--- src/rtl/pipeline_hazard_ctrl.sv ---
// ---------------------------------------------------------------------------
// pipeline_hazard_ctrl
//
// Central hazard controller for the five-stage F/D/E/M/W pipeline. It drives
// the stall and flush controls of every inter-stage register (including the
// F->D register), selects ALU operand forwarding in E, sequences multi-cycle
// MDU operations held in E, and watches data-memory wait states in M.
//
// Ports
//   clk            rising-edge clock
//   reset          asynchronous active-low reset
//   rs1D, rs2D     source registers of the instruction in D
//   rs1E, rs2E     source registers of the instruction in E
//   rdE            destination register of the instruction in E
//   rdM, rdW       destination registers in M and W
//   reg_writeM/W   M / W instruction writes the register file
//   loadE          instruction in E is a load
//   pc_srcE        taken branch or jump resolved in E
//   mdu_startE     instruction in E is a multi-cycle MDU op
//   dmem_reqM      M issues a data-memory access
//   dmem_readyM    data memory completes the access this cycle
//   perf_clr       synchronous clear of stall_cycles
//   stallF..stallM hold PC / stage register
//   flushD..flushW zero stage register (insert a bubble)
//   forwardAE/BE   operand select: 00 regfile, 01 from W, 10 from M
//   mdu_doneE      MDU result valid in E this cycle
//   mdu_busy       MDU sequencer is waiting for the result
//   mem_timeout    sticky memory-timeout error
//   stall_cycles   saturating count of cycles with stallF asserted
// ---------------------------------------------------------------------------
module pipeline_hazard_ctrl #(
    parameter int MDU_LATENCY = 4,
    parameter int MEM_TIMEOUT = 255,
    parameter int PERF_W      = 32
) (
    input  logic              clk,
    input  logic              reset,
    input  logic [4:0]        rs1D,
    input  logic [4:0]        rs2D,
    input  logic [4:0]        rs1E,
    input  logic [4:0]        rs2E,
    input  logic [4:0]        rdE,
    input  logic [4:0]        rdM,
    input  logic [4:0]        rdW,
    input  logic              reg_writeM,
    input  logic              reg_writeW,
    input  logic              loadE,
    input  logic              pc_srcE,
    input  logic              mdu_startE,
    input  logic              dmem_reqM,
    input  logic              dmem_readyM,
    input  logic              perf_clr,
    output logic              stallF,
    output logic              stallD,
    output logic              stallE,
    output logic              stallM,
    output logic              flushD,
    output logic              flushE,
    output logic              flushM,
    output logic              flushW,
    output logic [1:0]        forwardAE,
    output logic [1:0]        forwardBE,
    output logic              mdu_doneE,
    output logic              mdu_busy,
    output logic              mem_timeout,
    output logic [PERF_W-1:0] stall_cycles
);

    // The MDU countdown only ever holds MDU_LATENCY-2, and the wait counter
    // saturates at MEM_TIMEOUT, so both are sized to those maxima.
    localparam int CNT_W  = (MDU_LATENCY > 2) ? $clog2(MDU_LATENCY) : 1;
    localparam int WAIT_W = (MEM_TIMEOUT > 1) ? $clog2(MEM_TIMEOUT + 1) : 1;

    localparam logic [CNT_W-1:0]  MDU_LOAD = CNT_W'(MDU_LATENCY - 2);
    localparam logic [WAIT_W-1:0] WAIT_MAX = WAIT_W'(MEM_TIMEOUT);

    typedef enum logic {
        ST_RUN      = 1'b0,
        ST_MDU_WAIT = 1'b1
    } state_t;

    state_t             r_state;
    logic [CNT_W-1:0]   r_mduCnt;
    logic               r_mduBusy;
    logic [WAIT_W-1:0]  r_waitCnt;
    logic               r_memTimeout;
    logic [PERF_W-1:0]  r_stallCycles;

    logic w_memStall;
    logic w_lwStall;
    logic w_mduStall;
    logic w_mduDone;
    logic w_mduWait;

    // Forwarding select for one E-stage source operand. A newer result in M
    // shadows an older one in W; x0 is never forwarded.
    function automatic logic [1:0] fwdSel(
        input logic [4:0] rsE,
        input logic       wrM,
        input logic [4:0] dstM,
        input logic       wrW,
        input logic [4:0] dstW
    );
        logic [1:0] sel;
        sel = 2'b00;
        if (wrM && (dstM != 5'd0) && (dstM == rsE)) begin
            sel = 2'b10;
        end else if (wrW && (dstW != 5'd0) && (dstW == rsE)) begin
            sel = 2'b01;
        end
        return sel;
    endfunction

    assign w_mduWait  = (r_state == ST_MDU_WAIT);
    assign w_memStall = dmem_reqM & ~dmem_readyM;
    assign w_lwStall  = loadE & (rdE != 5'd0) & ((rdE == rs1D) | (rdE == rs2D));

    // The start cycle itself stalls, then each wait cycle with a non-zero
    // countdown stalls; the final cycle (count 0) lets the op leave E.
    assign w_mduStall = (~w_mduWait & mdu_startE) | (w_mduWait & (r_mduCnt != '0));

    // A memory wait in M freezes E as well, so the result cannot be taken
    // while memStall holds; it is presented once memory releases.
    assign w_mduDone  = w_mduWait & (r_mduCnt == '0) & ~w_memStall;

    // Stall/flush priority: the memory wait freezes everything up to M and
    // bubbles W; the MDU freezes up to E and bubbles M; a load-use hazard
    // freezes F/D and bubbles E; a taken branch squashes D and E. Since only
    // the top row applies, a branch in E during a memory wait is squashed
    // only after the wait ends. Reset forces bubbles into every stage.
    always_comb begin
        stallF    = 1'b0;
        stallD    = 1'b0;
        stallE    = 1'b0;
        stallM    = 1'b0;
        flushD    = 1'b0;
        flushE    = 1'b0;
        flushM    = 1'b0;
        flushW    = 1'b0;
        forwardAE = 2'b00;
        forwardBE = 2'b00;
        mdu_doneE = 1'b0;
        if (!reset) begin
            flushD = 1'b1;
            flushE = 1'b1;
            flushM = 1'b1;
            flushW = 1'b1;
        end else begin
            forwardAE = fwdSel(rs1E, reg_writeM, rdM, reg_writeW, rdW);
            forwardBE = fwdSel(rs2E, reg_writeM, rdM, reg_writeW, rdW);
            mdu_doneE = w_mduDone;
            if (w_memStall) begin
                stallF = 1'b1;
                stallD = 1'b1;
                stallE = 1'b1;
                stallM = 1'b1;
                flushW = 1'b1;
            end else if (w_mduStall) begin
                stallF = 1'b1;
                stallD = 1'b1;
                stallE = 1'b1;
                flushM = 1'b1;
            end else if (w_lwStall) begin
                stallF = 1'b1;
                stallD = 1'b1;
                flushE = 1'b1;
            end else if (pc_srcE) begin
                flushD = 1'b1;
                flushE = 1'b1;
            end
        end
    end

    assign mdu_busy     = r_mduBusy;
    assign mem_timeout  = r_memTimeout;
    assign stall_cycles = r_stallCycles;

    // MDU sequencer. An op is not launched while M is waiting on memory,
    // because E is frozen and the op has not really started. The countdown
    // keeps running through memory waits so latency overlaps the wait; at
    // zero the sequencer only returns to RUN once memory lets E advance.
    // Reset drops any op in flight without producing a result.
    always_ff @(posedge clk or negedge reset) begin
        if (!reset) begin
            r_state   <= ST_RUN;
            r_mduCnt  <= '0;
            r_mduBusy <= 1'b0;
        end else begin
            case (r_state)
                ST_RUN: begin
                    if (mdu_startE && !w_memStall) begin
                        r_state   <= ST_MDU_WAIT;
                        r_mduCnt  <= MDU_LOAD;
                        r_mduBusy <= 1'b1;
                    end
                end
                ST_MDU_WAIT: begin
                    if (r_mduCnt != '0) begin
                        r_mduCnt <= r_mduCnt - CNT_W'(1);
                    end
                    if (w_mduDone) begin
                        r_state   <= ST_RUN;
                        r_mduBusy <= 1'b0;
                    end
                end
                default: begin
                    r_state   <= ST_RUN;
                    r_mduBusy <= 1'b0;
                end
            endcase
        end
    end

    // Memory watchdog: counts consecutive wait cycles. The error latches on
    // a wait cycle seen after MEM_TIMEOUT wait cycles already elapsed, and
    // only reset clears it.
    always_ff @(posedge clk or negedge reset) begin
        if (!reset) begin
            r_waitCnt    <= '0;
            r_memTimeout <= 1'b0;
        end else if (w_memStall) begin
            if (r_waitCnt != WAIT_MAX) begin
                r_waitCnt <= r_waitCnt + WAIT_W'(1);
            end else begin
                r_memTimeout <= 1'b1;
            end
        end else begin
            r_waitCnt <= '0;
        end
    end

    // Performance counter of fetch-stall cycles, saturating at all-ones.
    always_ff @(posedge clk or negedge reset) begin
        if (!reset) begin
            r_stallCycles <= '0;
        end else if (perf_clr) begin
            r_stallCycles <= '0;
        end else if (stallF && (r_stallCycles != '1)) begin
            r_stallCycles <= r_stallCycles + PERF_W'(1);
        end
    end

endmodule

--- config.mk ---
export PLATFORM = ihp-sg13g2
export DESIGN_NAME = pipeline_hazard_ctrl
export DESIGN_NICKNAME = d
export VERILOG_FILES = /design/src/rtl/pipeline_hazard_ctrl.sv
export SDC_FILE = /design/constraint.sdc
export NUM_CORES = 1
export LEC_CHECK = 0
export ABC_AREA = 1
export ABC_CLOCK_PERIOD_IN_PS = 3040
export BUFFER_PORTS_ARGS = -buffer_cell sg13g2_buf_2
export CAP_MARGIN = 20
export CORE_ASPECT_RATIO = 0.8
export CORE_MARGIN = 20
export CORE_UTILIZATION = 40
export DETAILED_ROUTE_END_ITERATION = 12
export PLACE_DENSITY = 0.62
export SLEW_MARGIN = 25
export SYNTH_ARGS = -nofsm -noshare
export SYNTH_HDL_FRONTEND = slang
export SYNTH_SLANG_ARGS = --single-unit
--- constraint.sdc ---
create_clock -name clk -period 3.04 [get_ports clk]
set_input_delay 0.304 -clock clk [delete_from_list [all_inputs] [get_ports clk]]
set_output_delay 0.304 -clock clk [all_outputs]
set_load 0.1 [all_outputs]
--- ihp-sg13g2_excerpts/config.mk ---
# Excerpt of ihp-sg13g2/config.mk
# A value set with ?= is a default, which the design's own settings replace.
export DONT_USE_CELLS += \
sg13g2_lgcp_1 \
sg13g2_sighold \
sg13g2_slgcp_1 \
sg13g2_dfrbp_2
export IO_PLACER_V ?= Metal2
export IO_PLACER_H ?= Metal3
export CORE_MARGIN ?= 17.5
export PLACE_DENSITY ?= 0.65
export MIN_ROUTING_LAYER    ?= Metal2
export MAX_ROUTING_LAYER    ?= Metal5
--- ihp-sg13g2_excerpts/tech.lef ---
# Excerpt of ihp-sg13g2/lef/sg13g2_tech.lef
LAYER Metal1
  TYPE ROUTING ;
  DIRECTION HORIZONTAL ;
  PITCH 0.42 ;
  WIDTH 0.16 ;
END Metal1
LAYER Metal2
  TYPE ROUTING ;
  DIRECTION VERTICAL ;
  PITCH 0.48 ;
  WIDTH 0.20 ;
END Metal2
LAYER Metal3
  TYPE ROUTING ;
  DIRECTION HORIZONTAL ;
  PITCH 0.42 ;
  WIDTH 0.20 ;
END Metal3
LAYER Metal4
  TYPE ROUTING ;
  DIRECTION VERTICAL ;
  PITCH 0.48 ;
  WIDTH 0.20 ;
END Metal4
LAYER Metal5
  TYPE ROUTING ;
  DIRECTION HORIZONTAL ;
  PITCH 0.42 ;
  WIDTH 0.20 ;
END Metal5
# Excerpt of ihp-sg13g2/lef/sg13g2_stdcell.lef
SITE CoreSite
  CLASS CORE ;
  SIZE 0.48 BY 3.78 ;
END CoreSite
--- ihp-sg13g2_excerpts/setRC.tcl ---
# Excerpt of ihp-sg13g2/setRC.tcl
# kohm/um and pF/um, for estimates until the routed wires are extracted.
set_layer_rc -layer Metal2 -resistance 2.53519E-03 -capacitance 1.69121E-04
set_layer_rc -layer Metal3 -resistance 1.54329E-03 -capacitance 1.82832E-04
set_layer_rc -layer Metal4 -resistance 6.31424E-04 -capacitance 1.66454E-04
set_layer_rc -layer Metal5 -resistance 6.84051E-04 -capacitance 8.57431E-05
set_wire_rc -signal -resistance 2.07259E-03 -capacitance 1.73072E-04
set_wire_rc -clock -resistance 2.48603E-03 -capacitance 1.44812E-04
--- ihp-sg13g2_excerpts/cells.lib ---
/* Parts of the Liberty data used for synthesis and timing (excerpt, values as in the source). It
   holds, for a selection of cell families, the type with the most total area after synthesis of the
   first run. Some cells of the worst setup path after layout of the first run are included. Some of
   that path's arcs have their delay table, with only the index points near the path's slews and
   loads. Everything else is left out. */
/* ihp-sg13g2/lib/sg13g2_stdcell_typ_1p20V_25C.lib */
library (sg13g2_stdcell_typ_1p20V_25C) {
  delay_model : table_lookup;
  capacitive_load_unit (1,pf);
  leakage_power_unit : "1pW";
  time_unit : "1ns";
  voltage_unit : "1V";
  nom_temperature : 25;
  nom_voltage : 1.2;
  operating_conditions (sg13g2_stdcell_typ_1p20V_25C) {
    process : 1;
    temperature : 25;
    voltage : 1.2;
  }
  lu_table_template (TIMING_DELAY_7x7ds1) {
    variable_1 : input_net_transition;
    variable_2 : total_output_net_capacitance;
  }
  cell (sg13g2_buf_2) {
    area : 9.072;
    pin (X) {
      direction : "output";
      function : "A";
      timing () {
        related_pin : "A";
        timing_sense : positive_unate;
        timing_type : combinational;
        cell_rise (TIMING_DELAY_7x7ds1) {
          index_1 ("0.0186, 0.0966, 0.174");
          index_2 ("0.001, 0.0468");
          values ( \
            "0.0560683, 0.126202", \
            "0.0935084, 0.164723", \
            "0.117733, 0.190429" \
          );
        }
      }
    }
    pin (A) {
      direction : "input";
      capacitance : 0.00261926;
      rise_capacitance : 0.002663;
      fall_capacitance : 0.00257552;
    }
  }
  cell (sg13g2_dfrbpq_1) {
    area : 48.9888;
    cell_leakage_power : 510.516;
    pin (Q) {
      direction : "output";
      function : "IQ";
    }
    pin (CLK) {
      direction : "input";
      capacitance : 0.00276968;
      rise_capacitance : 0.00296935;
      fall_capacitance : 0.00253673;
    }
    pin (D) {
      direction : "input";
      capacitance : 0.00141962;
      rise_capacitance : 0.00140953;
      fall_capacitance : 0.00142972;
    }
    pin (RESET_B) {
      direction : "input";
      capacitance : 0.00508666;
      rise_capacitance : 0.00509659;
      fall_capacitance : 0.00507838;
    }
    ff (IQ,IQN) {
      clear : "RESET_B'";
      clocked_on : "CLK";
      next_state : "D";
    }
  }
  cell (sg13g2_dfrbpq_2) {
    area : 50.8032;
    pin (Q) {
      direction : "output";
      function : "IQ";
      timing () {
        related_pin : "CLK";
        timing_sense : non_unate;
        timing_type : rising_edge;
        cell_rise (TIMING_DELAY_7x7ds1) {
          index_1 ("0.0186, 0.0966");
          index_2 ("0.001, 0.0468");
          values ( \
            "0.167479, 0.239245", \
            "0.205028, 0.276785" \
          );
        }
      }
    }
    pin (CLK) {
      direction : "input";
      capacitance : 0.00277906;
      rise_capacitance : 0.00297907;
      fall_capacitance : 0.00254571;
    }
    pin (D) {
      direction : "input";
      capacitance : 0.00142328;
      rise_capacitance : 0.00141333;
      fall_capacitance : 0.00143324;
    }
    pin (RESET_B) {
      direction : "input";
      capacitance : 0.00513072;
      rise_capacitance : 0.00514108;
      fall_capacitance : 0.00512209;
    }
    ff (IQ,IQN) {
      clear : "RESET_B'";
      clocked_on : "CLK";
      next_state : "D";
    }
  }
  cell (sg13g2_nand2_1) {
    area : 7.2576;
    cell_leakage_power : 81.2456;
    pin (Y) {
      direction : "output";
      function : "!(A*B)";
      timing () {
        related_pin : "B";
        timing_sense : negative_unate;
        timing_type : combinational;
        cell_rise (TIMING_DELAY_7x7ds1) {
          index_1 ("0.0186, 0.0966, 0.174");
          index_2 ("0.001, 0.0234");
          values ( \
            "0.0264791, 0.090237", \
            "0.0522366, 0.133473", \
            "0.0659379, 0.1681" \
          );
        }
      }
    }
    pin (A) {
      direction : "input";
      capacitance : 0.00288593;
      rise_capacitance : 0.00292764;
      fall_capacitance : 0.00284422;
    }
    pin (B) {
      direction : "input";
      capacitance : 0.00297812;
      rise_capacitance : 0.00309603;
      fall_capacitance : 0.0028602;
    }
  }
  cell (sg13g2_nand3_1) {
    area : 9.072;
    pin (Y) {
      direction : "output";
      function : "!(A*B*C)";
      timing () {
        related_pin : "C";
        timing_sense : negative_unate;
        timing_type : combinational;
        cell_fall (TIMING_DELAY_7x7ds1) {
          index_1 ("0.0966, 0.174, 0.3294");
          index_2 ("0.001, 0.0234");
          values ( \
            "0.0828929, 0.223763", \
            "0.099889, 0.250183", \
            "0.123249, 0.295429" \
          );
        }
      }
    }
    pin (A) {
      direction : "input";
      capacitance : 0.00287977;
      rise_capacitance : 0.00291574;
      fall_capacitance : 0.0028438;
    }
    pin (B) {
      direction : "input";
      capacitance : 0.00300949;
      rise_capacitance : 0.00311491;
      fall_capacitance : 0.00290407;
    }
    pin (C) {
      direction : "input";
      capacitance : 0.00297917;
      rise_capacitance : 0.00310025;
      fall_capacitance : 0.00285809;
    }
  }
  cell (sg13g2_nand4_1) {
    area : 10.8864;
    pin (Y) {
      direction : "output";
      function : "!(A*B*C*D)";
      timing () {
        related_pin : "B";
        timing_sense : negative_unate;
        timing_type : combinational;
        cell_fall (TIMING_DELAY_7x7ds1) {
          index_1 ("0.0966, 0.174");
          index_2 ("0.001, 0.0234, 0.039");
          values ( \
            "0.0971045, 0.281225, 0.404159", \
            "0.115536, 0.311595, 0.435433" \
          );
        }
      }
    }
    pin (A) {
      direction : "input";
      capacitance : 0.00287103;
      rise_capacitance : 0.00290247;
      fall_capacitance : 0.00283958;
    }
    pin (B) {
      direction : "input";
      capacitance : 0.00301034;
      rise_capacitance : 0.00310698;
      fall_capacitance : 0.00291369;
    }
    pin (C) {
      direction : "input";
      capacitance : 0.00302907;
      rise_capacitance : 0.00313842;
      fall_capacitance : 0.00291972;
    }
    pin (D) {
      direction : "input";
      capacitance : 0.00299934;
      rise_capacitance : 0.00312127;
      fall_capacitance : 0.00287742;
    }
  }
  cell (sg13g2_nor2_1) {
    area : 7.2576;
    cell_leakage_power : 82.9235;
    pin (Y) {
      direction : "output";
      function : "!(A+B)";
    }
    pin (A) {
      direction : "input";
      capacitance : 0.00304068;
      rise_capacitance : 0.00301218;
      fall_capacitance : 0.00306918;
    }
    pin (B) {
      direction : "input";
      capacitance : 0.00291906;
      rise_capacitance : 0.00299277;
      fall_capacitance : 0.00284534;
    }
  }
  cell (sg13g2_nor3_2) {
    area : 16.3296;
    pin (Y) {
      direction : "output";
      function : "!(A+B+C)";
      timing () {
        related_pin : "B";
        timing_sense : negative_unate;
        timing_type : combinational;
        cell_rise (TIMING_DELAY_7x7ds1) {
          index_1 ("0.0966, 0.174");
          index_2 ("0.001, 0.0468, 0.078");
          values ( \
            "0.0892436, 0.298488, 0.43628", \
            "0.103805, 0.324675, 0.46273" \
          );
        }
      }
    }
    pin (A) {
      direction : "input";
      capacitance : 0.00575969;
      rise_capacitance : 0.00569391;
      fall_capacitance : 0.00582547;
    }
    pin (B) {
      direction : "input";
      capacitance : 0.0057518;
      rise_capacitance : 0.00575015;
      fall_capacitance : 0.00575344;
    }
    pin (C) {
      direction : "input";
      capacitance : 0.00557185;
      rise_capacitance : 0.00574315;
      fall_capacitance : 0.00540054;
    }
  }
}
**The excerpt's cells in the synthesized netlist of the first run**

Cells by type:

| cell | number | area (um^2) |
|---|---|---|
| dfrbpq_1 | 45 | 2,204.5 |
| nand2_1 | 77 | 558.8 |
| nor2_1 | 48 | 348.4 |
| nand3_1 | 34 | 308.4 |
| nand4_1 | 14 | 152.4 |
| nor3_2 | 6 | 98.0 |
| buf_2 | 2 | 18.1 |
| other types (14) | 171 | 1,536.7 |
| total | 397 | 5,225.4 |

**Worst setup path after layout of the first run, arc by arc**

Extracted parasitics: loads include the wires, and delays are computed at the effective capacitance, not at the whole load.

- Kind: reg2reg
- Launch clock arrival: 0.2234 ns

Arc by arc:

| cell | timing arc | transitions | input wire delay (ns) | input slew (ns) | fanout | output load (pF) | cell delay (ns) | output arrival (ns) |
|---|---|---|---|---|---|---|---|---|
| dfrbpq_2 | CLK -> Q | rise -> rise | 0.0000 | 0.0417 | 5 | 0.0246 | 0.2155 | 0.4389 |
| nand2_2 | B -> Y | rise -> fall | 0.0002 | 0.0615 | 3 | 0.0143 | 0.0776 | 0.5168 |
| nor3_2 | C -> Y | fall -> rise | 0.0001 | 0.0576 | 4 | 0.0156 | 0.1250 | 0.6419 |
| nand4_1 | A -> Y | rise -> fall | 0.0002 | 0.1320 | 3 | 0.0121 | 0.1871 | 0.8291 |
| nor3_2 | B -> Y | fall -> rise | 0.0001 | 0.1722 | 3 | 0.0132 | 0.1621 | 0.9913 |
| nand4_1 | B -> Y | rise -> fall | 0.0001 | 0.1271 | 1 | 0.0042 | 0.1315 | 1.1230 |
| buf_2 | A -> X | fall -> fall | 0.0000 | 0.0934 | 3 | 0.0148 | 0.1146 | 1.2376 |
| nor3_2 | C -> Y | fall -> rise | 0.0002 | 0.0365 | 2 | 0.0068 | 0.0781 | 1.3159 |
| nand4_1 | A -> Y | rise -> fall | 0.0001 | 0.0792 | 1 | 0.0032 | 0.0954 | 1.4114 |
| buf_2 | A -> X | fall -> fall | 0.0000 | 0.0844 | 3 | 0.0146 | 0.1101 | 1.5215 |
| nor3_2 | C -> Y | fall -> rise | 0.0002 | 0.0360 | 4 | 0.0157 | 0.1183 | 1.6400 |
| nand4_1 | B -> Y | rise -> fall | 0.0002 | 0.1298 | 2 | 0.0116 | 0.1944 | 1.8345 |
| nor3_2 | B -> Y | fall -> rise | 0.0001 | 0.1640 | 3 | 0.0110 | 0.1496 | 1.9843 |
| nand3_1 | C -> Y | rise -> fall | 0.0000 | 0.1143 | 4 | 0.0146 | 0.1736 | 2.1580 |
| nor3_2 | C -> Y | fall -> rise | 0.0001 | 0.1460 | 3 | 0.0123 | 0.1338 | 2.2918 |
| nand3_1 | A -> Y | rise -> fall | 0.0001 | 0.1244 | 2 | 0.0102 | 0.1388 | 2.4307 |
| nand2_2 | A -> Y | fall -> rise | 0.0000 | 0.1209 | 8 | 0.0362 | 0.1168 | 2.5475 |
| buf_2 | A -> X | rise -> rise | 0.0001 | 0.1011 | 7 | 0.0265 | 0.1344 | 2.6820 |
| buf_2 | A -> X | rise -> rise | 0.0004 | 0.0651 | 7 | 0.0337 | 0.1287 | 2.8110 |
| nand3_1 | A -> Y | rise -> fall | 0.0006 | 0.0784 | 1 | 0.0043 | 0.0851 | 2.8967 |
| nand2_1 | B -> Y | fall -> rise | 0.0000 | 0.0682 | 1 | 0.0032 | 0.0503 | 2.9470 |

- Arrival time: 2.9470 ns
- Data required time: 3.1562 ns
- Path slack: 0.2092 ns

==> summary.txt, run 1 <==
Layout
  – Cell area after layout: 6463 um^2
  – ANT cells: 0
  – Share of cells above drive strength 1: 22.33%
  – Synth-to-Final Area Change: 23.68%
  – # nets final: 573
  – # fillers: 781
  – Final Util: 51.70%
  – Layout Cells excl Fill: 533

Timing
  – Final hold vios: 0
  – Minimum clock period after layout: 2.831 ns
  – Max-fanout violation count: 0
  – Final period utilization: 93.12%
  – WHS: 0.2802 ns
  – Final setup vio count: 0
  – Slew Limit Fails: 0
  – Slew @ Worst Pin: 0.2300 ns
  – Clock skew: 0.007994 ns
  – Fmax: 0.3533 GHz
  – Relative slew slack: 90.83%

Setup path
  – Crit path DAT: 2.95 ns
  – Worst EP required: 3.16 ns
  – Max stage delay cell, worst path: dfrbpq_2
  – Setup crit end kind: flip-flop
  – Critical path, cell by cell: nand2_2, nor3_2, nand4_1, nor3_2, nand4_1, buf_2, nor3_2, nand4_1, buf_2, nor3_2, nand4_1, nor3_2, nand3_1, nor3_2, nand3_1, nand2_2, buf_2, buf_2, nand3_1, nand2_1
  – Worst path most repeated cell: nor3_2
  – Worst-path fanout max: 8
  – CP Launch Type: flip-flop
  – Max stage delay on crit path: 0.22 ns
  – Setup CP Type: flip-flop to flip-flop

Floorplanning
  – DIE AREA: 23860 um^2
  – Rows: 26
  – Core box area: 12500 um^2
  – Effective utilization at floorplan: 41.80%
  – Die W: 167.8 um
  – Die Height: 142.2 um
  – IO Count: 92
  – Taps Inserted: 0

Yosys
  – Yosys Warn Count: 1
  – Most frequent cell after synthesis: nand2_1
  – Top post-synthesis cells by area: dfrbpq_1, nand2_1, nor2_1
  – Register area share after synthesis: 42.19%
  – Mapped Nets: 442
  – Syn avg cell area: 13.16 um^2
  – Main synth FF type: dfrbpq_1
  – Cell taking the most area after synthesis: dfrbpq_1
  – Post-Syn Instances: 397
  – Most instantiated cells after synthesis: nand2_1, inv_1, nor2_1
  – Mapped cell area: 5225 um^2
  – Synthesis-stage register bit count: 45
  – Top-area cell type share of the netlist area: 42.19%
  – Synth unique cells: 21

Detailed routing
  – Drc violations: 0
  – Via density: 5.400
  – Antenna-violating nets left: 0
  – Total number of vias: 2878
  – Avg WL per Cell: 22.10 um
  – Iter 0 DRT Violations: 147
  – Drt first pass iters: 4
  – Final wirelength: 11780 um

Global route
  – Overall Global Routing Usage: 6.572%
  – Initial antenna violation count: 0
  – Gr ovfl total: 0
  – Largest net degree at the start of global routing: 9
  – Vias in the first global route: 2935
  – First-pass GRT wire length: 17850 um

Clock tree
  – CTS tree: done
  – Clock slew at reported path FFs: 0.05 ns
  – CTS Buf Count: 9
  – Skew-Pair Late Insertion Delay: 0.23 ns
  – Largest buffer count on any clock path: 2
  – Clock root cell: buf_4
  – H-tree depth: 3
  – Sink Count: 45

Power and ir drop
  – Pwr/cell area: 233.5 nW/um^2
  – Leakage: 399.6 nW
  – Total power: 1.509 mW
  – Worst VDD drop: 2.888 mV

Placed design
  – Inst Count DP: 500
  – Port Buf Inserts: 91
  – Detailed Place HPWL: 9467 um
  – GP Congestion: 0.5829
  – DP Area: 6142 um^2

Min path
  – Hold Path Class: flip-flop to flip-flop

Run
  – Max Cap Violations: 0

Run status
  – Status: finished clean
-- final cells by class --
type / instances / area [um^2] / area share (%)
multi-input cells: 289 / 2649 / 40.99
flip-flops and latches: 45 / 2210 / 34.19
repair buffers: 134 / 1161 / 17.97
inverters: 49 / 266.7 / 4.127
clock buffers: 13 / 159.7 / 2.471
clock inverters: 3 / 16.33 / 0.2527
-- cells in the final DEF (no fill, tap or decap) --
cell type	n
nand3_1	34
nor3_1	28
dfrbpq_1	42
and3_1	2
xnor2_1	14
nand2_1	77
o21ai_1	16
buf_2	96
nand4_1	14
nand2b_1	2
a21oi_1	11
inv_1	52
xor2_1	15
a22oi_1	3
nor2b_1	7
buf_1	40
nor4_1	5
dfrbpq_2	3
and2_1	4
nand2_2	3
nor3_2	6
nor2_1	48
buf_4	11
-- final timing paths --
check                                       startpoint                           to  slack (ns)  cells past startpoint
hold / removal                 r_mduCnt[1]$_DFFE_PN0P_      r_mduCnt[0]$_DFFE_PN0P_        0.28                      2
min in group asynchronous                        reset  stall_cycles[7]$_DFFE_PN0P_        0.32                      1
hold reg to reg                r_mduCnt[1]$_DFFE_PN0P_      r_mduCnt[0]$_DFFE_PN0P_        0.28                      2
setup / recovery           stall_cycles[0]$_DFFE_PN0P_  stall_cycles[9]$_DFFE_PN0P_        0.21                     20
max in group asynchronous                        reset     r_waitCnt[3]$_DFFE_PN0P_        2.19                      3
setup reg to reg           stall_cycles[0]$_DFFE_PN0P_  stall_cycles[9]$_DFFE_PN0P_        0.21                     20
-- through the flow --
stage	setup slack (ns)	setup TNS, ns
after CTS	0.05384	0
final	0.2092	0
after global placement	0.2163	0
after floorplan	0.001009	0
after global routing	-0.01993	-0.06645
after detailed placement	0.06695	0
-- sequential cells by signal (all words and copies together), names as in the netlist --
| register | cells |
|---|---|
| mem_timeout | 1 |
| r_state | 1 |
| r_mduCnt | 2 |
| r_waitCnt | 8 |
| stall_cycles | 32 |
| mdu_busy | 1 |
-- per-layer routing --
layer,wire length [um],part of all wire (%),vias up,track usage (%)
Metal1,-,-,1598,-
Metal2,6452,55,1246,16.15
Metal3,5173,44,34,10.84
Metal4,151,1.3,0,0
Metal5,0,0,-,0
-- critical path: cells and delay by family, from the launching register on --
kind | cells | cell delay [ns]
AND/OR/NAND/NOR | 16 | 2.03
buffers and inverters | 4 | 0.48
flip-flops | 1 | 0.22
-- timing repair --
action,CTS,global route
setup buffers,0,17
hold buffers,0,0
gates resized for setup,0,6
endpoints found under the setup margin,0,28
-- kinds of logic after synthesis --
group,after synthesis,synth area share [%]
buf+inv,63,7.118
xor+xnor,29,8.056
simple gates,230,37.33
compound gates,30,5.310
flops,45,42.19
-- where the power goes --
part | switching (mW) | internal (mW) | total (mW)
clock network | 0.138 | 0.127 | 0.264
registers | 0.0136 | 0.849 | 0.862
logic | 0.286 | 0.0965 | 0.383
total | 0.437 | 1.07 | 1.51
No activity file was read; power rests on OpenSTA's default activity.
==> inputs of run 2 (changes only) <==
--- a/config.mk
+++ b/config.mk
@@ -10,7 +10,7 @@
 export BUFFER_PORTS_ARGS = -buffer_cell sg13g2_buf_2
 export CAP_MARGIN = 20
 export CORE_ASPECT_RATIO = 0.8
-export CORE_MARGIN = 20
+export CORE_MARGIN = 24
 export CORE_UTILIZATION = 40
 export DETAILED_ROUTE_END_ITERATION = 12
 export PLACE_DENSITY = 0.62
@@ -18,3 +18,4 @@
 export SYNTH_ARGS = -nofsm -noshare
 export SYNTH_HDL_FRONTEND = slang
 export SYNTH_SLANG_ARGS = --single-unit
+export TNS_END_PERCENT = 1
==> summary.txt, run 2 (synthesis gave the netlist of run 1 again) <==
Power and ir drop
  – Flop pwr share: 56.5%
  – Switching Share: 28.94%
  – Switching power total: 441.4 uW
  – Int Power: 1.084 mW
  – Combinational share of power: 26.2%
  – Clk pwr share: 17.3%
  – Worst VDD drop: 3.634 mV
  – Leakage: 398.5 nW
  – Pwr/cell area: 233.3 nW/um^2

Timing
  – Fmax: 0.3475 GHz
  – Slew Limit Fails: 0
  – Minimum clock period after layout: 2.878 ns
  – Final hold vios: 0
  – Relative slew slack: 84.94%
  – Slew @ Worst Pin: 0.3776 ns
  – Max-fanout violation count: 0
  – Clock skew: 0.006769 ns
  – Final period utilization: 94.66%
  – Final setup vio count: 0
  – WHS: 0.2861 ns

Floorplanning
  – Effective utilization at floorplan: 41.64%
  – Die W: 175.8 um
  – Rows: 26
  – Core box area: 12550 um^2
  – DIE AREA: 26410 um^2
  – Die Height: 150.2 um
  – Taps Inserted: 0
  – IO Count: 92

Setup path
  – Max stage delay cell, worst path: dfrbpq_2
  – Setup crit end kind: flip-flop
  – Worst-path fanout max: 7
  – Critical path, cell by cell: nand2_2, nor3_2, nand4_1, buf_2, nor3_2, nand4_1, nor3_2, nand4_1, nor3_2, nand4_1, nor3_2, nand3_1, nor3_2, nand3_1, nand2_2, nand2_2, buf_4, buf_8, nand2_1, nand2_1
  – Setup CP Type: flip-flop to flip-flop
  – CP Launch Type: flip-flop
  – Worst path most repeated cell: nor3_2
  – Max stage delay on crit path: 0.22 ns
  – Crit path DAT: 3.00 ns
  – Worst EP required: 3.16 ns

Run
  – Max Cap Violations: 0

Min path
  – Hold Path Class: primary input to asynchronous set/reset pin

Detailed routing
  – Final wirelength: 12320 um
  – Total number of vias: 2948
  – Drc violations: 0
  – Iter 0 DRT Violations: 137
  – Drt first pass iters: 4
  – Via density: 5.490
  – Avg WL per Cell: 22.93 um
  – Antenna-violating nets left: 0

Layout
  – Max reg flops: 32
  – Most frequent cells in the layout: buf_2, nand2_1, inv_1, nor2_1, buf_1
  – Cell area after layout: 6537 um^2
  – Final Util: 52.10%
  – Layout Cells excl Fill: 537
  – Multi-input logic area: 2649 um^2
  – Synth-to-Final Area Change: 25.10%
  – # nets final: 577
  – Share of cells above drive strength 1: 22.35%
  – # fillers: 769
  – Register area: 2210 um^2
  – ANT cells: 0
  – Commonest non-fill, non-tap cell in the layout: buf_2

Global route
  – Largest net degree at the start of global routing: 9
  – Initial antenna violation count: 0
  – Gr ovfl total: 0
  – First-pass GRT wire length: 19290 um
  – Vias in the first global route: 3019
  – Overall Global Routing Usage: 6.389%

Placed design
  – GP Congestion: 0.5527
  – Inst Count DP: 503
  – DP Area: 6162 um^2
  – Detailed Place HPWL: 9987 um
  – Port Buf Inserts: 91

Clock tree
  – Clock slew at reported path FFs: 0.05 ns
  – Cts hold-fix bufs: 0
  – CTS Buf Count: 9
  – Sink Count: 45
  – Largest buffer count on any clock path: 2
  – CTS tree: done
  – H-tree depth: 3
  – Clock root cell: buf_4
  – Skew-Pair Late Insertion Delay: 0.24 ns

Run status
  – Status: finished clean
run 2: final cells by class:
cell class                 count  share of cell area [%]
clock buffer                  13                   2.442
timing repair buffer         138                   18.90
sequential                    45                   33.81
multi-input combinational    289                   40.52
clock inverter                 3                  0.2498
inverter                      49                   4.080
run 2: power by group through the flow:
stage	clock network [mW]	logic (mW)	registers (mW)
4_1_cts	0.271	0.380	0.862
5_1_grt	0.296	0.431	0.864
3_5_place_dp	0	0.379	0.873
3_3_place_gp	0	0.377	0.872
6_report	0.264	0.399	0.862
2_1_floorplan	0	0.214	0.924
run 2: path summary, 6_finish.rpt:
path,slack [ns],startpoint,cells past startpoint,to
setup reg to reg,0.16,stall_cycles[0]$_DFFE_PN0P_,20,stall_cycles[29]$_DFFE_PN0P_
min in group clk,0.29,mem_timeout$_DFFE_PN0P_,1,mem_timeout$_DFFE_PN0P_
setup / recovery,0.16,stall_cycles[0]$_DFFE_PN0P_,20,stall_cycles[29]$_DFFE_PN0P_
hold / removal,0.29,reset,1,mdu_busy$_DFFE_PN0P_
max in group asynchronous,1.63,reset,6,r_waitCnt[2]$_DFFE_PN0P_
hold reg to reg,0.29,mem_timeout$_DFFE_PN0P_,1,mem_timeout$_DFFE_PN0P_
run 2: routing by layer:
| metal | global-route usage [%] | part of all wire (%) | wire [um] |
|---|---|---|---|
| Metal2 | 15.82 | 53 | 6524 |
| Metal5 | 0 | 0 | 0 |
| Metal4 | 0 | 1.8 | 217 |
| Metal3 | 10.41 | 45 | 5573 |
run 2: repair_timing:
item / CTS / global route
resized for setup: 0 / 10
endpoints found under the setup margin: 0 / 31
setup buffers: 0 / 18
run 2: worst max-delay path: cells and delay by family, from the launching register on:
family                 cells  cell delay [ns]
and+or+nand+nor           17             2.26
buffers and inverters      3             0.30
DFF                        1             0.22
run 2: metrics by stage:
step,setup WS [ns],total power [mW],TNS (ns)
after CTS,0.01657,1.513,0
after global routing,-0.07194,1.591,-1.409
final,0.1623,1.525,0
after detailed placement,0.01809,1.252,0
after global placement,0.2731,1.249,0
after floorplan,0.001009,1.138,0
==> inputs of run 3 (changes only) <==
--- a/config.mk
+++ b/config.mk
@@ -6,14 +6,14 @@
 export NUM_CORES = 1
 export LEC_CHECK = 0
 export ABC_AREA = 1
-export ABC_CLOCK_PERIOD_IN_PS = 3040
+export ABC_CLOCK_PERIOD_IN_PS = 2500
 export BUFFER_PORTS_ARGS = -buffer_cell sg13g2_buf_2
 export CAP_MARGIN = 20
 export CORE_ASPECT_RATIO = 0.8
 export CORE_MARGIN = 24
 export CORE_UTILIZATION = 40
 export DETAILED_ROUTE_END_ITERATION = 12
-export PLACE_DENSITY = 0.62
+export PLACE_DENSITY = 0.64
 export SLEW_MARGIN = 25
 export SYNTH_ARGS = -nofsm -noshare
 export SYNTH_HDL_FRONTEND = slang
==> constraint.sdc (replaced) <==
create_clock -name clk -period 2.5 [get_ports clk]
set_input_delay 0.25 -clock clk [delete_from_list [all_inputs] [get_ports clk]]
set_output_delay 0.25 -clock clk [all_outputs]
set_load 0.1 [all_outputs]
==> summary.txt, run 3 (synthesis gave the netlist of run 1 again) <==
Global route
  – Vias in the first global route: 3014
  – Gr busiest metal: Metal2
  – GR Util Metal2: 16.54%
  – Gr ovfl total: 0
  – Largest net degree at the start of global routing: 9
  – Metal4 Use GR: 0%
  – First-pass GRT wire length: 19210 um
  – Initial antenna violation count: 0
  – Overall Global Routing Usage: 6.344%
  – Metal3 Use GR: 9.711%

Placed design
  – GP Congestion: 0.5538
  – Port Buf Inserts: 91
  – Detailed Place HPWL: 10030 um

Timing
  – Final hold vios: 0
  – Clock skew: 0.006126 ns
  – Relative slew slack: 89.14%
  – Slew Limit Fails: 0
  – WHS: 0.2600 ns
  – Final period utilization: 96.86%
  – Slew @ Worst Pin: 0.2723 ns
  – Final setup vio count: 0
  – Minimum clock period after layout: 2.422 ns
  – Fmax: 0.4129 GHz
  – Max-fanout violation count: 0
  – Setup repair after global routing missed its margin: yes

Power and ir drop
  – Worst VDD drop: 3.986 mV
  – Combinational share of power: 25.2%
  – Switching power total: 524.0 uW
  – Total power: 1.822 mW
  – Clk pwr share: 17.3%
  – Switching Share: 28.76%
  – Flop pwr share: 57.5%
  – Int Power: 1.298 mW
  – Pwr/cell area: 283.1 nW/um^2
  – Leakage: 403.3 nW

Setup path
  – Worst-path fanout max: 8
  – R2r endpoint: stall_cycles[21]$_DFFE_PN0P_
  – Critical path, cell by cell: nand2_2, nor3_2, nand4_1, nor3_2, nand4_1, nor3_2, nand4_1, nor3_2, nand4_1, nor3_2, nand3_1, nor3_2, nand3_1, nand2_2, nand2_2, buf_2, nand2_1, nand2_1
  – CP Launch Type: flip-flop
  – Setup CP Type: flip-flop to flip-flop
  – Worst path top cell family by delay: simple AND/OR/NAND/NOR gates
  – R2R setup slack: 0.08 ns
  – Worst path most repeated cell: nor3_2
  – Crit path DAT: 2.54 ns
  – Setup crit end kind: flip-flop
  – Worst EP required: 2.62 ns
  – Reg2reg start: stall_cycles[0]$_DFFE_PN0P_
  – Max stage delay cell, worst path: dfrbpq_2
  – R2R depth: 18
  – WP buf/inv: 1
  – Max stage delay on crit path: 0.21 ns

Detailed routing
  – Drt first pass iters: 4
  – Final wirelength: 12150 um
  – Iter 0 DRT Violations: 133
  – Via density: 5.480
  – Avg WL per Cell: 22.97 um
  – Total number of vias: 2899
  – Antenna-violating nets left: 0
  – Drc violations: 0

Floorplanning
  – Core box area: 12550 um^2
  – Effective utilization at floorplan: 41.64%
  – Die W: 175.8 um
  – IO Count: 92
  – DIE AREA: 26410 um^2
  – Rows: 26
  – Taps Inserted: 0
  – Die Height: 150.2 um

Clock tree
  – Largest buffer count on any clock path: 2
  – Sink Count: 45
  – Cts hold-fix bufs: 0
  – Clock root cell: buf_4
  – CTS tree: done
  – Skew-Pair Late Insertion Delay: 0.23 ns
  – Clock slew at reported path FFs: 0.05 ns
  – H-tree depth: 3
  – CTS Buf Count: 9

Min path
  – Hold Path Class: primary input to asynchronous set/reset pin

Layout
  – # fillers: 780
  – Most frequent cells in the layout: buf_2, nand2_1, inv_1, nor2_1, dfrbpq_1
  – Synth-to-Final Area Change: 23.16%
  – ANT cells: 0
  – # nets final: 570
  – Max reg flops: 32
  – Share of cells above drive strength 1: 22.68%
  – Commonest non-fill, non-tap cell in the layout: buf_2

Run status
  – Status: finished clean

Run
  – Max Cap Violations: 0
-- run 3: cell types whose count changed in the layout (fill, tap and decap cells not counted), sizes merged --
cell / change
buf: -8
-- run 3: final cells by class --
cell class / count / area (um^2) / share of cell area, %
Sequential cell: 45 / 2215 / 34.42
Clock buffer: 12 / 152.4 / 2.368
Multi-Input combinational cell: 289 / 2649 / 41.16
Clock inverter: 3 / 16.33 / 0.2537
Timing Repair Buffer: 131 / 1136 / 17.65
Inverter: 49 / 266.7 / 4.144
-- run 3: power by group through the flow --
stage	Combinational [mW]	Sequential [mW]	Clock [mW]
after CTS	0.458	1.05	0.326
after global placement	0.455	1.06	0
after detailed placement	0.457	1.06	0
after global routing	0.494	1.05	0.355
final	0.459	1.05	0.315
after floorplan	0.261	1.12	0
-- run 3: timing repair --
item,4_1_cts,5_1_grt
setup buffers,1,3
pin swaps,0,2
cloned,0,0
resized for setup,0,5
setup endpoints to repair,15,31
-- run 3: routing by layer --
| metal | wire [um] | part of all wire (%) | up-vias |
|---|---|---|---|
| Metal5 | 0 | 0 | - |
| Metal4 | 83 | 0.68 | 0 |
| Metal3 | 5235 | 43 | 32 |
| Metal2 | 6830 | 56 | 1275 |
| Metal1 | - | - | 1592 |
-- run 3: worst max path at each step --
stage,startpoint,to,cells past startpoint
after floorplan,stall_cycles[0]$_DFFE_PN0P_,stall_cycles[30]$_DFFE_PN0P_,18
after CTS,stall_cycles[0]$_DFFE_PN0P_,stall_cycles[11]$_DFFE_PN0P_,18
after detailed placement,stall_cycles[0]$_DFFE_PN0P_,stall_cycles[21]$_DFFE_PN0P_,18
after global placement,stall_cycles[0]$_DFFE_PN0P_,stall_cycles[21]$_DFFE_PN0P_,18
final,stall_cycles[0]$_DFFE_PN0P_,stall_cycles[21]$_DFFE_PN0P_,18
after global routing,stall_cycles[0]$_DFFE_PN0P_,stall_cycles[8]$_DFFE_PN0P_,18
-- run 3: metrics by stage --
stage	setup WS (ns)	TNS [ns]	instances	cell area (um^2)	utilization (%)
3_3_place_gp	0.1330	0	510	6222	49.58
6_report	0.07839	0	529	6436	51.29
4_1_cts	0.04308	0	526	6398	50.98
2_1_floorplan	-0.3927	-11.91	397	5236	-
5_1_grt	-0.1260	-2.796	529	6436	51.29
3_5_place_dp	-0.008105	-0.02805	510	6222	49.58
